## src/rtl/alu_arbiter.sv

```systemverilog
// Two-port arbiter that serialises ALU operations from two requesters onto one shared ALU.
// Each transaction takes three cycles (grant, issue, capture) and reports results through shared registers.
module alu_arbiter #(
  parameter bit FIXED_PRIORITY = 1'b0
) (
  input  logic       clk,
  input  logic       reset,
  input  logic       req0,
  input  logic       req1,
  input  logic [2:0] op0,
  input  logic [2:0] op1,
  input  logic [7:0] a0,
  input  logic [7:0] b0,
  input  logic [7:0] a1,
  input  logic [7:0] b1,
  output logic       gnt0,
  output logic       gnt1,
  output logic       done0,
  output logic       done1,
  output logic [7:0] result,
  output logic [3:0] res_flags,
  output logic       busy,
  output logic [2:0] alu_op,
  output logic [7:0] alu_a,
  output logic [7:0] alu_b,
  output logic       alu_en_out,
  input  logic [7:0] alu_out,
  input  logic [3:0] alu_flags
);

  typedef enum logic [1:0] {IDLE, ISSUE, CAPTURE} state_t;

  state_t state;
  logic   last;   // port granted most recently
  logic   port;   // port owning the transaction in flight
  logic   win;

  // NOTE: give every always_comb output a default first so no path leaves it unassigned (no latch).
  always_comb begin
    win = 1'b0;
    if (FIXED_PRIORITY)
      win = !req0;
    else if (req0 && req1)
      win = !last;
    else
      win = req1;
  end

  // NOTE: sequential state uses non-blocking assignments so every register sees pre-edge values.
  always_ff @(posedge clk) begin
    if (reset) begin
      state      <= IDLE;
      last       <= 1'b1;
      port       <= 1'b0;
      gnt0       <= 1'b0;
      gnt1       <= 1'b0;
      done0      <= 1'b0;
      done1      <= 1'b0;
      busy       <= 1'b0;
      alu_en_out <= 1'b0;
      result     <= 8'h00;
      res_flags  <= 4'h0;
      alu_op     <= 3'b000;
      alu_a      <= 8'h00;
      alu_b      <= 8'h00;
    end else begin
      gnt0  <= 1'b0;
      gnt1  <= 1'b0;
      done0 <= 1'b0;
      done1 <= 1'b0;
      case (state)
        IDLE: begin
          if (req0 || req1) begin
            state  <= ISSUE;
            busy   <= 1'b1;
            port   <= win;
            last   <= win;
            gnt0   <= !win;
            gnt1   <= win;
            // The ALU operand registers double as the transaction's private copy of op/a/b.
            alu_op <= win ? op1 : op0;
            alu_a  <= win ? a1  : a0;
            alu_b  <= win ? b1  : b0;
          end
        end
        ISSUE: begin
          state      <= CAPTURE;
          alu_en_out <= 1'b1;
        end
        CAPTURE: begin
          state      <= IDLE;
          busy       <= 1'b0;
          alu_en_out <= 1'b0;
          result     <= alu_out;
          res_flags  <= alu_flags;
          done0      <= !port;
          done1      <= port;
        end
        default: begin
          state      <= IDLE;
          busy       <= 1'b0;
          alu_en_out <= 1'b0;
        end
      endcase
    end
  end

endmodule

```

## config.mk

```make
export PLATFORM = asap7
export DESIGN_NAME = alu_arbiter
export DESIGN_NICKNAME = d
export VERILOG_FILES = /design/src/rtl/alu_arbiter.sv
export SDC_FILE = /design/constraint.sdc
export NUM_CORES = 1
export LEC_CHECK = 0
export BUFFER_PORTS_ARGS = -buffer_cell BUFx4_ASAP7_75t_R
export CAP_MARGIN = 20
export CORE_ASPECT_RATIO = 0.5
export CORE_MARGIN = 3
export CORE_UTILIZATION = 53
export CORNER = TC
export DETAILED_ROUTE_END_ITERATION = 12
export PLACE_DENSITY_LB_ADDON = 0.3
export SYNTH_ARGS = -nofsm -noshare
export SYNTH_HDL_FRONTEND = slang
export SYNTH_SLANG_ARGS = --single-unit
export TNS_END_PERCENT = 20
```

## constraint.sdc

```tcl
# times in ps, capacitances in fF
create_clock -name clk -period 340 [get_ports clk]
set_input_delay 102 -clock clk [delete_from_list [all_inputs] [get_ports clk]]
set_output_delay 102 -clock clk [all_outputs]
set_load 0.5 [all_outputs]
```

Word level (Yosys, flattened, before mapping)
Index checks and enable logic that the tools add are counted.

Flip-flop bits (word level): 41. Latch bits: 0. Memory bits (writable): 0. Memory bits (read-only): 0. Input port bits: 54. Logic and storage cells: 40. Memories kept: 0.

Add/subtract/negate cells: 0. Multiply operators: 0. Divide/modulo/power cells: 0. Order comparisons: 0. Equal/unequal tests: 3. Shift-type cells: 0. Mux-type cells: 9. Bitwise gates (word level): 4. Reductions and logical operators: 10.

Operators by type and width (count): 2-to-1 mux 8 bit (2); inverter 1 bit (4); one-hot mux 1 bit (2 select lines) (2); one-hot mux 2 bit (2 select lines) (1); AND reduction 2 bit (2); logical NOT 1 bit (3); 2-to-1 mux 3 bit (1); OR reduction 3 bit (1); == test 2 x 1 -> 1 bit, second input constant (1); == test 2 bit, second input constant (1); logical NOT 2 bit (1); 2-to-1 mux 1 bit (2); 2-to-1 mux 2 bit (1); inequality test 2 bit, second input constant (1); OR reduction 2 bit (1); logical AND 1 bit (1); logical OR 1 bit (1).

Depth between registers and ports, before layout
Gate-level depths: netlist of the first run.

Depth after elaboration: 3. Gate-level depth with buffers: 6.

Worst setup path before layout of the first run
Ideal clock, no wire load.

Path kind: in2reg. Start point: input reset. End point: register alu_a[2]. Library setup time: 17.4 ps. Arrival: 210.5 ps. Path slack: 112.1 ps. Stages: 4. Cells stage by stage: INVx1 > BUFx2 > OA21x2 > OA21x2.

RTL lines: start, declared (line 7) `input logic reset,`; end signal, assigned (line 82) `alu_a <= win ? a1 : a0;`; end, declared (line 24) `output logic [7:0] alu_a,`.

Final worst setup path of the first run
Start point: register alu_en_out. End point: output alu_en_out.

RTL lines: start, declared (line 26) `output logic alu_en_out,`; start signal, assigned (line 60) `alu_en_out <= 1'b0;`; start signal, assigned (line 88) `alu_en_out <= 1'b1;`; start signal, assigned (line 93) `alu_en_out <= 1'b0;`.

No word-level cell between the ends.

==> results of run 1 <==
## area by class of cell
cell class              instances  area share, %
multi-input cells             121           32.0
inverters                      44           5.24
clock inverters                 2          0.397
repair buffers                 92           25.5
well taps                      34           2.70
clock buffers                   6           1.55
flip-flops and latches         41           32.6
## metal layers
layer	vias to the layer above	wire [um]	global-route usage, %
M1	877	-	-
M2	1071	224	8.34
M3	136	267	7.74
M4	45	153	5.24
M5	0	94	3.90
M6	0	0	0
M7	-	0	0
## power breakdown
part / internal, mW / total [mW] / leakage [nW] / switching, mW
clock: 0.0298 / 0.0771 / 0.801 / 0.0473
sequential: 0.159 / 0.164 / 9.22 / 0.00440
combinational: 0.0652 / 0.103 / 26.0 / 0.0378
total: 0.254 / 0.344 / 36.0 / 0.0895
## cell usage in the layout (no fill, tap or decap)
master and count:
AOI21x1 1, NOR2x1 2, OA211x2 13, OAI21x1 2
OA21x2 39, BUFx4 90, BUFx2 5, NAND2x1 4
OR3x1 1, AO21x1 35, AND4x1 1, BUFx10 1
INVx1 44, DFFHQNx1 41, AND2x2 21, INVx3 2
AND2x4 2, BUFx3 2
## sequential cells by signal (all words and copies together) (netlist names), 2 cells and up
register   flops
alu_a          8
alu_b          8
alu_op         3
res_flags      4
result         8
state          2
## metrics by stage
step | worst slack, ps | utilization, % | std cells
floorplan | 112 | - | 222
global placement | 60.3 | 77.6 | 332
detailed placement | 56.5 | 77.6 | 332
CTS | 82.1 | 79.2 | 340
global route | 77.3 | 79.2 | 340
finish | 83.2 | 79.2 | 340
## worst max-delay path: stages, from the launching register on
cell and delay [ps]:
DFFHQNx1 65, INVx1 11, BUFx4 26
## logic make-up after synthesis
kind of cell	after synthesis	share of synthesized area, %
buffers and inverters	60	13.2
flip-flops	41	43.8
AO/OA/AOI/OAI	90	32.6
AND/OR/NAND/NOR	31	10.4
## final timing paths
path	start	slack (ps)	depth (start not counted)	to
worst max register to register	state[1]	92	3	result[2]
worst max-delay path	alu_en_out	83	2	alu_en_out
worst min-delay path	alu_en_out	54	1	alu_en_out
worst min register to register	alu_en_out	54	1	alu_en_out
==> impl_results.html, run 1 <==
<table>
<tr><th>Metric</th><th>Value</th></tr>
<tr><th colspan="2">Run status</th></tr>
<tr><td>Result of the run</td><td>finished clean</td></tr>
<tr><th colspan="2">Routing</th></tr>
<tr><td>Starting DRT DRC Count</td><td>59</td></tr>
<tr><td>Routed wirelength normalized by instance count</td><td>2.18 um</td></tr>
<tr><td>Initial DRT Pass Iterations</td><td>2</td></tr>
<tr><td>Via Count</td><td>2,129</td></tr>
<tr><td>Final ANT Viol Nets</td><td>0</td></tr>
<tr><td>Via count normalized by instance count</td><td>6.26</td></tr>
<tr><td>Post-Route WL</td><td>740 um</td></tr>
<tr><td>Post-detailed-route DRC marker count</td><td>0</td></tr>
<tr><th colspan="2">Worst setup path</th></tr>
<tr><td>Data required, critical path</td><td>238 ps</td></tr>
<tr><td>Critical path class</td><td>reg2out</td></tr>
<tr><td>Sort of element at the start of the critical path</td><td>flop</td></tr>
<tr><td>Worst EP arrival</td><td>155 ps</td></tr>
<tr><td>Highest fanout seen on the critical path</td><td>2</td></tr>
<tr><td>CP Capture Type</td><td>primary output</td></tr>
<tr><th colspan="2">Timing</th></tr>
<tr><td>Final setup violating endpoints</td><td>0</td></tr>
<tr><td>Unrepaired setup endpoints after global routing</td><td>false</td></tr>
<tr><td>Total count of max-transition violations in the final report</td><td>0</td></tr>
<tr><td>Hold violation total from the final report</td><td>0</td></tr>
<tr><td>Total Negative Setup Slacks</td><td>0 ps</td></tr>
<tr><td>Highest achievable clock rate</td><td>3.89 GHz</td></tr>
<tr><td>Final Skew</td><td>6.21 ps</td></tr>
<tr><td>Worst max-slew margin expressed relative to the limit</td><td>56.6%</td></tr>
<tr><td>Least-Margin Pin Slew</td><td>139 ps</td></tr>
<tr><td>Minimum clock period after layout</td><td>257 ps</td></tr>
<tr><td>Post-route fraction of the period consumed by the critical path</td><td>75.5%</td></tr>
<tr><td>Worst hold slack</td><td>54.1 ps</td></tr>
<tr><th colspan="2">Yosys</th></tr>
<tr><td>Fraction of registers with async set/reset</td><td>0%</td></tr>
<tr><td>Cell Area, Synth</td><td>27.3 um2</td></tr>
<tr><td>Cells after Synth</td><td>222</td></tr>
<tr><td>Net Count, Synth</td><td>276</td></tr>
<tr><td>Leading cell types by total area after synthesis</td><td>DFFHQNx1 (44%), OA21x2 (15%), AO21x1 (11%)</td></tr>
<tr><td>Largest area contributor in the synthesized netlist</td><td>DFFHQNx1</td></tr>
<tr><td>Count of synthesis-stage warnings from yosys</td><td>1</td></tr>
<tr><td>Most used standard cell by instance count after synthesis</td><td>INVx1</td></tr>
<tr><td>Yosys reg bits</td><td>41</td></tr>
<tr><td>Sequential element share of the synthesized area</td><td>43.8%</td></tr>
<tr><td>Synth Flop Type</td><td>DFFHQNx1</td></tr>
<tr><td>Distinct cell type count of the synthesized netlist</td><td>16</td></tr>
<tr><td>Per-instance average area after synthesis</td><td>0.123 um2</td></tr>
<tr><td>Proportion of netlist area held by the largest area contributor</td><td>43.8%</td></tr>
<tr><td>Commonest cells in the synthesized netlist</td><td>INVx1 (44), DFFHQNx1 (41), OA21x2 (39)</td></tr>
<tr><th colspan="2">Run</th></tr>
<tr><td>Max-cap check violation count</td><td>0</td></tr>
<tr><th colspan="2">CTS</th></tr>
<tr><td>Buffer depth of the longest clock path</td><td>2</td></tr>
<tr><td>Clock Pin Slew Worst Setup and Hold Paths</td><td>38 ps</td></tr>
<tr><td>TritonCTS clock tree</td><td>done</td></tr>
<tr><td>Clk root buf</td><td>BUFx2</td></tr>
<tr><td>Post-cts repair resize count</td><td>0</td></tr>
<tr><td>Clock latency on the worst-skew pair</td><td>55 ps</td></tr>
<tr><td>Postcts setup bufs</td><td>0</td></tr>
<tr><td>Total clock buffers created by CTS</td><td>5</td></tr>
<tr><td>Count of hold buffers inserted by post-cts repair</td><td>0</td></tr>
<tr><td>H-tree level count</td><td>2</td></tr>
<tr><td>Sinks on Clock Net</td><td>41</td></tr>
<tr><th colspan="2">Worst hold path</th></tr>
<tr><td>Hold/Removal Path Class</td><td>reg2reg</td></tr>
<tr><th colspan="2">Placement</th></tr>
<tr><td>Global placement routability congestion</td><td>0.505</td></tr>
<tr><td>Placed wire-length estimate</td><td>603 um</td></tr>
<tr><td>Instance area after placement</td><td>36.0 um2</td></tr>
<tr><td>IO buf count</td><td>90</td></tr>
<tr><th colspan="2">Layout</th></tr>
<tr><td>Combined area of the multi-input logic cells</td><td>11.8 um2</td></tr>
<tr><td>Area overhead of the layout relative to synthesis</td><td>34.3%</td></tr>
<tr><td>Final Instance Area</td><td>36.7 um2</td></tr>
<tr><td>Antenna Diode Count</td><td>0</td></tr>
<tr><td>Share of post-route cells with drive strength above 1</td><td>57.2%</td></tr>
<tr><td>Number of nets at the end of the flow</td><td>359</td></tr>
<tr><td>Sequential cell area</td><td>12.0 um2</td></tr>
<tr><td>Final-layout fill cell count</td><td>261</td></tr>
<tr><th colspan="2">Pwr</th></tr>
<tr><td>Leakage dissipation</td><td>36.0 nW</td></tr>
<tr><td>Max VDD drop</td><td>4.23 mV</td></tr>
<tr><td>Total power draw</td><td>0.344 mW</td></tr>
<tr><td>Power Density</td><td>9370 nW/um2</td></tr>
<tr><th colspan="2">GRT</th></tr>
<tr><td>Total overflow reported by the global router</td><td>0</td></tr>
<tr><td>Global-route wire length before repair</td><td>1110 um</td></tr>
<tr><td>Overall routing resource usage</td><td>4.99%</td></tr>
<tr><td>Via count of the first global-routing pass</td><td>2,135</td></tr>
<tr><td>Maximum number of pins on one net before global-route repair</td><td>37</td></tr>
<tr><th colspan="2">Floorplanning</th></tr>
<tr><td>Core area</td><td>46.3 um2</td></tr>
<tr><td>Die Height</td><td>11.1 um</td></tr>
<tr><td>Chip width</td><td>16.2 um</td></tr>
<tr><td>Starting density of the core</td><td>58.9%</td></tr>
<tr><td>DIE AREA</td><td>179 um2</td></tr>
<tr><td>Io pins</td><td>91</td></tr>
<tr><td>Number of placement rows</td><td>17</td></tr>
</table>
(Power assumes the default switching activity.)
==> inputs of run 2 (changes only) <==
--- a/config.mk
+++ b/config.mk
@@ -5,11 +5,12 @@
 export SDC_FILE = /design/constraint.sdc
 export NUM_CORES = 1
 export LEC_CHECK = 0
+export ABC_AREA = 1
 export BUFFER_PORTS_ARGS = -buffer_cell BUFx4_ASAP7_75t_R
 export CAP_MARGIN = 20
 export CORE_ASPECT_RATIO = 0.5
 export CORE_MARGIN = 3
-export CORE_UTILIZATION = 53
+export CORE_UTILIZATION = 46
 export CORNER = TC
 export DETAILED_ROUTE_END_ITERATION = 12
 export PLACE_DENSITY_LB_ADDON = 0.3
==> constraint.sdc (replaced) <==
# times in ps, capacitances in fF
create_clock -name clk -period 210 [get_ports clk]
set_input_delay 63 -clock clk [delete_from_list [all_inputs] [get_ports clk]]
set_output_delay 63 -clock clk [all_outputs]
set_load 0.5 [all_outputs]
==> run 2 against run 1 <==
  * Via count rose by 21%
  * Sequential power rose by 62%
  * Register-to-register slack got worse by 82 ps
  * Routed wire length rose by 16%
  * First-iteration DRC count fell by 37%
  * Global-route usage barely moved
  * Non-clock buffer count rose by 40
  * Sequential cell count did not move
  * Critical path type unchanged
  * Largest cell class is now multi-input gates
  * Largest power group unchanged
  * Highest routed layer unchanged
==> impl_results.html, run 2 <==
<table>
<tr><th>Metric</th><th>Value</th></tr>
<tr><th colspan="2">Yosys</th></tr>
<tr><td>Commonest cells in the synthesized netlist</td><td>INVx1 (79), DFFHQNx1 (41), AOI21x1 (33)</td></tr>
<tr><td>Most used standard cell by instance count after synthesis</td><td>INVx1</td></tr>
<tr><td>Largest area contributor in the synthesized netlist</td><td>DFFHQNx1</td></tr>
<tr><td>Fraction of registers with async set/reset</td><td>0% (unchanged)</td></tr>
<tr><td>Per-instance average area after synthesis</td><td>0.113 um2 (-8.5%)</td></tr>
<tr><td>Sequential element share of the synthesized area</td><td>37.3% (-6.5 points)</td></tr>
<tr><td>Distinct cell type count of the synthesized netlist</td><td>20 (+4)</td></tr>
<tr><td>Net Count, Synth</td><td>339 (+23%)</td></tr>
<tr><td>Cell Area, Synth</td><td>32.1 um2 (+17%)</td></tr>
<tr><td>Cells after Synth</td><td>285 (+28%)</td></tr>
<tr><td>Yosys reg bits</td><td>41 (unchanged)</td></tr>
<tr><td>Leading cell types by total area after synthesis</td><td>DFFHQNx1 (37%), AOI21x1 (12%), INVx1 (11%)</td></tr>
<tr><td>Count of synthesis-stage warnings from yosys</td><td>1 (unchanged)</td></tr>
<tr><td>Synth Flop Type</td><td>DFFHQNx1</td></tr>
<tr><td>Proportion of netlist area held by the largest area contributor</td><td>37.3% (-6.5 points)</td></tr>
<tr><th colspan="2">Worst setup path</th></tr>
<tr><td>Internal reg-to-reg setup slack</td><td>10 ps (-82 ps)</td></tr>
<tr><td>Crit path cell chain</td><td>INVx2, BUFx6f</td></tr>
<tr><td>Critical path destination</td><td>alu_b[0]</td></tr>
<tr><td>Worst EP arrival</td><td>145 ps (-9 ps)</td></tr>
<tr><td>Highest fanout seen on the critical path</td><td>2 (unchanged)</td></tr>
<tr><td>CP max-delay cell</td><td>DFFHQNx1</td></tr>
<tr><td>CP peak stage delay</td><td>57 ps (-7 ps)</td></tr>
<tr><td>Data required, critical path</td><td>147 ps (-91 ps)</td></tr>
<tr><td>Largest delay contributor family on the critical path</td><td>flip-flops</td></tr>
<tr><td>CP Capture Type</td><td>primary output</td></tr>
<tr><td>R2r worst-path depth</td><td>6 (+3)</td></tr>
<tr><td>Worst setup path startpoint</td><td>alu_b[0]</td></tr>
<tr><td>Number of buffer and inverter stages on the critical path</td><td>2 (unchanged)</td></tr>
<tr><td>Number of stages on the worst setup path</td><td>2 (unchanged)</td></tr>
<tr><td>Sort of element at the start of the critical path</td><td>flop</td></tr>
<tr><td>Capture point of the worst reg-to-reg path</td><td>alu_op[2]</td></tr>
<tr><td>Worst R2R Start</td><td>state[1]</td></tr>
<tr><td>Critical path class</td><td>reg2out</td></tr>
<tr><th colspan="2">GRT</th></tr>
<tr><td>Total overflow reported by the global router</td><td>0 (unchanged)</td></tr>
<tr><td>Maximum number of pins on one net before global-route repair</td><td>16 (-57%)</td></tr>
<tr><td>Overall routing resource usage</td><td>5.02% (+0.029 points)</td></tr>
<tr><td>Global-route wire length before repair</td><td>1330 um (+20%)</td></tr>
<tr><td>Via count of the first global-routing pass</td><td>2,678 (+25%)</td></tr>
<tr><th colspan="2">Floorplanning</th></tr>
<tr><td>Io pins</td><td>91 (unchanged)</td></tr>
<tr><td>Starting density of the core</td><td>50.5% (-8.5 points)</td></tr>
<tr><td>Core area</td><td>63.6 um2 (+37%)</td></tr>
<tr><td>DIE AREA</td><td>212 um2 (+19%)</td></tr>
<tr><td>Chip width</td><td>17.8 um (+10%)</td></tr>
<tr><td>Number of placement rows</td><td>20 (+3)</td></tr>
<tr><td>Die Height</td><td>11.9 um (+7.5%)</td></tr>
<tr><th colspan="2">Worst hold path</th></tr>
<tr><td>Hold/Removal Path Class</td><td>in2reg</td></tr>
<tr><td>Cell count of the worst hold path</td><td>3 (+2)</td></tr>
<tr><th colspan="2">Layout</th></tr>
<tr><td>Commonest cells after routing, fill and taps aside</td><td>INVx1 (67), BUFx4 (58), DFFHQNx1 (41)</td></tr>
<tr><td>Final-layout fill cell count</td><td>342 (+31%)</td></tr>
<tr><td>Most common cell after layout, fill and taps aside</td><td>INVx1</td></tr>
<tr><td>Largest registers</td><td>alu_a (8), alu_b (8), result (8)</td></tr>
<tr><td>Number of nets at the end of the flow</td><td>460 (+28%)</td></tr>
<tr><td>Antenna Diode Count</td><td>0 (unchanged)</td></tr>
<tr><td>Final Instance Area</td><td>46.8 um2 (+27%)</td></tr>
<tr><td>Share of post-route cells with drive strength above 1</td><td>39.1% (-18 points)</td></tr>
<tr><td>Area overhead of the layout relative to synthesis</td><td>45.7%</td></tr>
<tr><th colspan="2">Pwr</th></tr>
<tr><td>Power Density</td><td>14,100 nW/um2 (+50%)</td></tr>
<tr><td>Max VDD drop</td><td>6.35 mV (+50%)</td></tr>
<tr><td>Total power draw</td><td>0.658 mW (+91%)</td></tr>
<tr><td>Leakage dissipation</td><td>46.5 nW (+29%)</td></tr>
<tr><th colspan="2">CTS</th></tr>
<tr><td>TritonCTS clock tree</td><td>done</td></tr>
<tr><td>Buffer depth of the longest clock path</td><td>2 (unchanged)</td></tr>
<tr><td>Total clock buffers created by CTS</td><td>5 (unchanged)</td></tr>
<tr><td>Clk root buf</td><td>BUFx4</td></tr>
<tr><td>H-tree level count</td><td>2 (unchanged)</td></tr>
<tr><td>Count of hold buffers inserted by post-cts repair</td><td>0 (unchanged)</td></tr>
<tr><td>Clock Pin Slew Worst Setup and Hold Paths</td><td>25 ps (-13 ps)</td></tr>
<tr><td>Clock latency on the worst-skew pair</td><td>56 ps (+2 ps)</td></tr>
<tr><td>Sinks on Clock Net</td><td>41 (unchanged)</td></tr>
<tr><th colspan="2">Routing</th></tr>
<tr><td>M2 Wirelength</td><td>283 um (+26%)</td></tr>
<tr><td>WL M3</td><td>357 um (+34%)</td></tr>
<tr><td>Post-detailed-route DRC marker count</td><td>0 (unchanged)</td></tr>
<tr><td>Via count normalized by instance count</td><td>5.76 (-8.0%)</td></tr>
<tr><td>Routed wirelength normalized by instance count</td><td>1.92 um (-12%)</td></tr>
<tr><td>Highest Signal Layer</td><td>M5</td></tr>
<tr><td>Starting DRT DRC Count</td><td>37 (-37%)</td></tr>
<tr><td>Via Count</td><td>2,576 (+21%)</td></tr>
<tr><td>Post-Route WL</td><td>857 um (+16%)</td></tr>
<tr><td>Routed wire length on M4</td><td>124 um (-19%)</td></tr>
<tr><td>Initial DRT Pass Iterations</td><td>2 (unchanged)</td></tr>
<tr><td>Final ANT Viol Nets</td><td>0 (unchanged)</td></tr>
<tr><th colspan="2">Timing</th></tr>
<tr><td>Final Skew</td><td>2.64 ps (-3.57 ps)</td></tr>
<tr><td>Worst max-slew margin expressed relative to the limit</td><td>80.2% (+24 points)</td></tr>
<tr><td>Total count of max-transition violations in the final report</td><td>0 (unchanged)</td></tr>
<tr><td>Hold violation total from the final report</td><td>0 (unchanged)</td></tr>
<tr><td>Total Negative Setup Slacks</td><td>0 ps (unchanged)</td></tr>
<tr><td>Setup WS post-layout</td><td>1.66 ps (-81.6 ps)</td></tr>
<tr><td>Minimum clock period after layout</td><td>208 ps</td></tr>
<tr><td>Unrepaired setup endpoints after global routing</td><td>true</td></tr>
<tr><td>Least-Margin Pin Slew</td><td>63.4 ps (-75.5 ps)</td></tr>
<tr><td>Post-route fraction of the period consumed by the critical path</td><td>99.2%</td></tr>
<tr><td>Final setup violating endpoints</td><td>0 (unchanged)</td></tr>
<tr><td>Highest achievable clock rate</td><td>4.80 GHz</td></tr>
<tr><th colspan="2">Placement</th></tr>
<tr><td>Instance area after placement</td><td>42.7 um2 (+19%)</td></tr>
<tr><td>IO buf count</td><td>90 (unchanged)</td></tr>
<tr><td>Placed wire-length estimate</td><td>719 um (+19%)</td></tr>
<tr><td>Worst setup slack after placement</td><td>-7.82 ps (-64.3 ps)</td></tr>
<tr><td>Global placement routability congestion</td><td>0.513 (+1.5%)</td></tr>
<tr><th colspan="2">Run</th></tr>
<tr><td>Max-cap check violation count</td><td>0 (unchanged)</td></tr>
<tr><th colspan="2">Run status</th></tr>
<tr><td>Result of the run</td><td>finished clean</td></tr>
</table>
[run 2: cell type report]
cell class	count	area, um2	share of cell area (%)
clock inverters	2	0.175	0.374
flip-flops and latches	41	12.0	25.6
repair buffers	132	14.2	30.4
multi-input cells	144	14.5	31.0
clock buffers	6	0.948	2.03
well taps	40	1.17	2.49
inverters	82	3.82	8.17
[run 2: power by group]
part	switching, mW	total (mW)	internal (mW)
logic	0.100	0.215	0.115
registers	0.00830	0.265	0.257
clock network	0.0823	0.178	0.0954
total	0.191	0.658	0.467
[run 2: repair_timing]
action                                  4_1_cts  5_1_grt
resized for setup                            40       21
endpoints found under the setup margin       33       37
setup buffers                                17        4
[run 2: how the worst min path moves through the flow]
| stage | endpoint | from |
|---|---|---|
| detailed placement | done0 | port |
| global route | alu_b[2] | b0[2] |
| floorplan | done0 | port |
| CTS | alu_b[2] | b0[2] |
| global placement | done0 | port |
| finish | alu_b[7] | b0[7] |
[run 2: per-stage QoR]
step | hold WS, ps | std cells | util (%)
finish | 35.0 | 447 | 73.6
global route | 32.8 | 447 | 73.6
CTS | 34.4 | 443 | 72.3
detailed placement | 57.1 | 418 | 67.2
global placement | 55.7 | 418 | 67.2
floorplan | 54.3 | 285 | -
[run 2: logic make-up after synthesis]
logic type             synth area share, %
DFF                                   37.3
buffers and inverters                 17.6
AOI/OAI and AO/OA                     25.7
and+or+nand+nor                       19.4
[run 2: worst reg2reg max path, stage delays in order, from the launching register on]
cell      delay, ps
DFFHQNx1         70
NAND2x2          27
NOR2x2           25
BUFx6f           30
OAI21x1          13
INVx1            11
AOI21x1          12
[run 2: layer usage]
layer  vias to the layer above  global-route usage [%]
M7                           -                       0
M5                           0                    2.97
M6                           0                       0
M1                        1101                       -
M2                        1277                    8.67
M3                         145                    9.25
M4                          53                    4.00
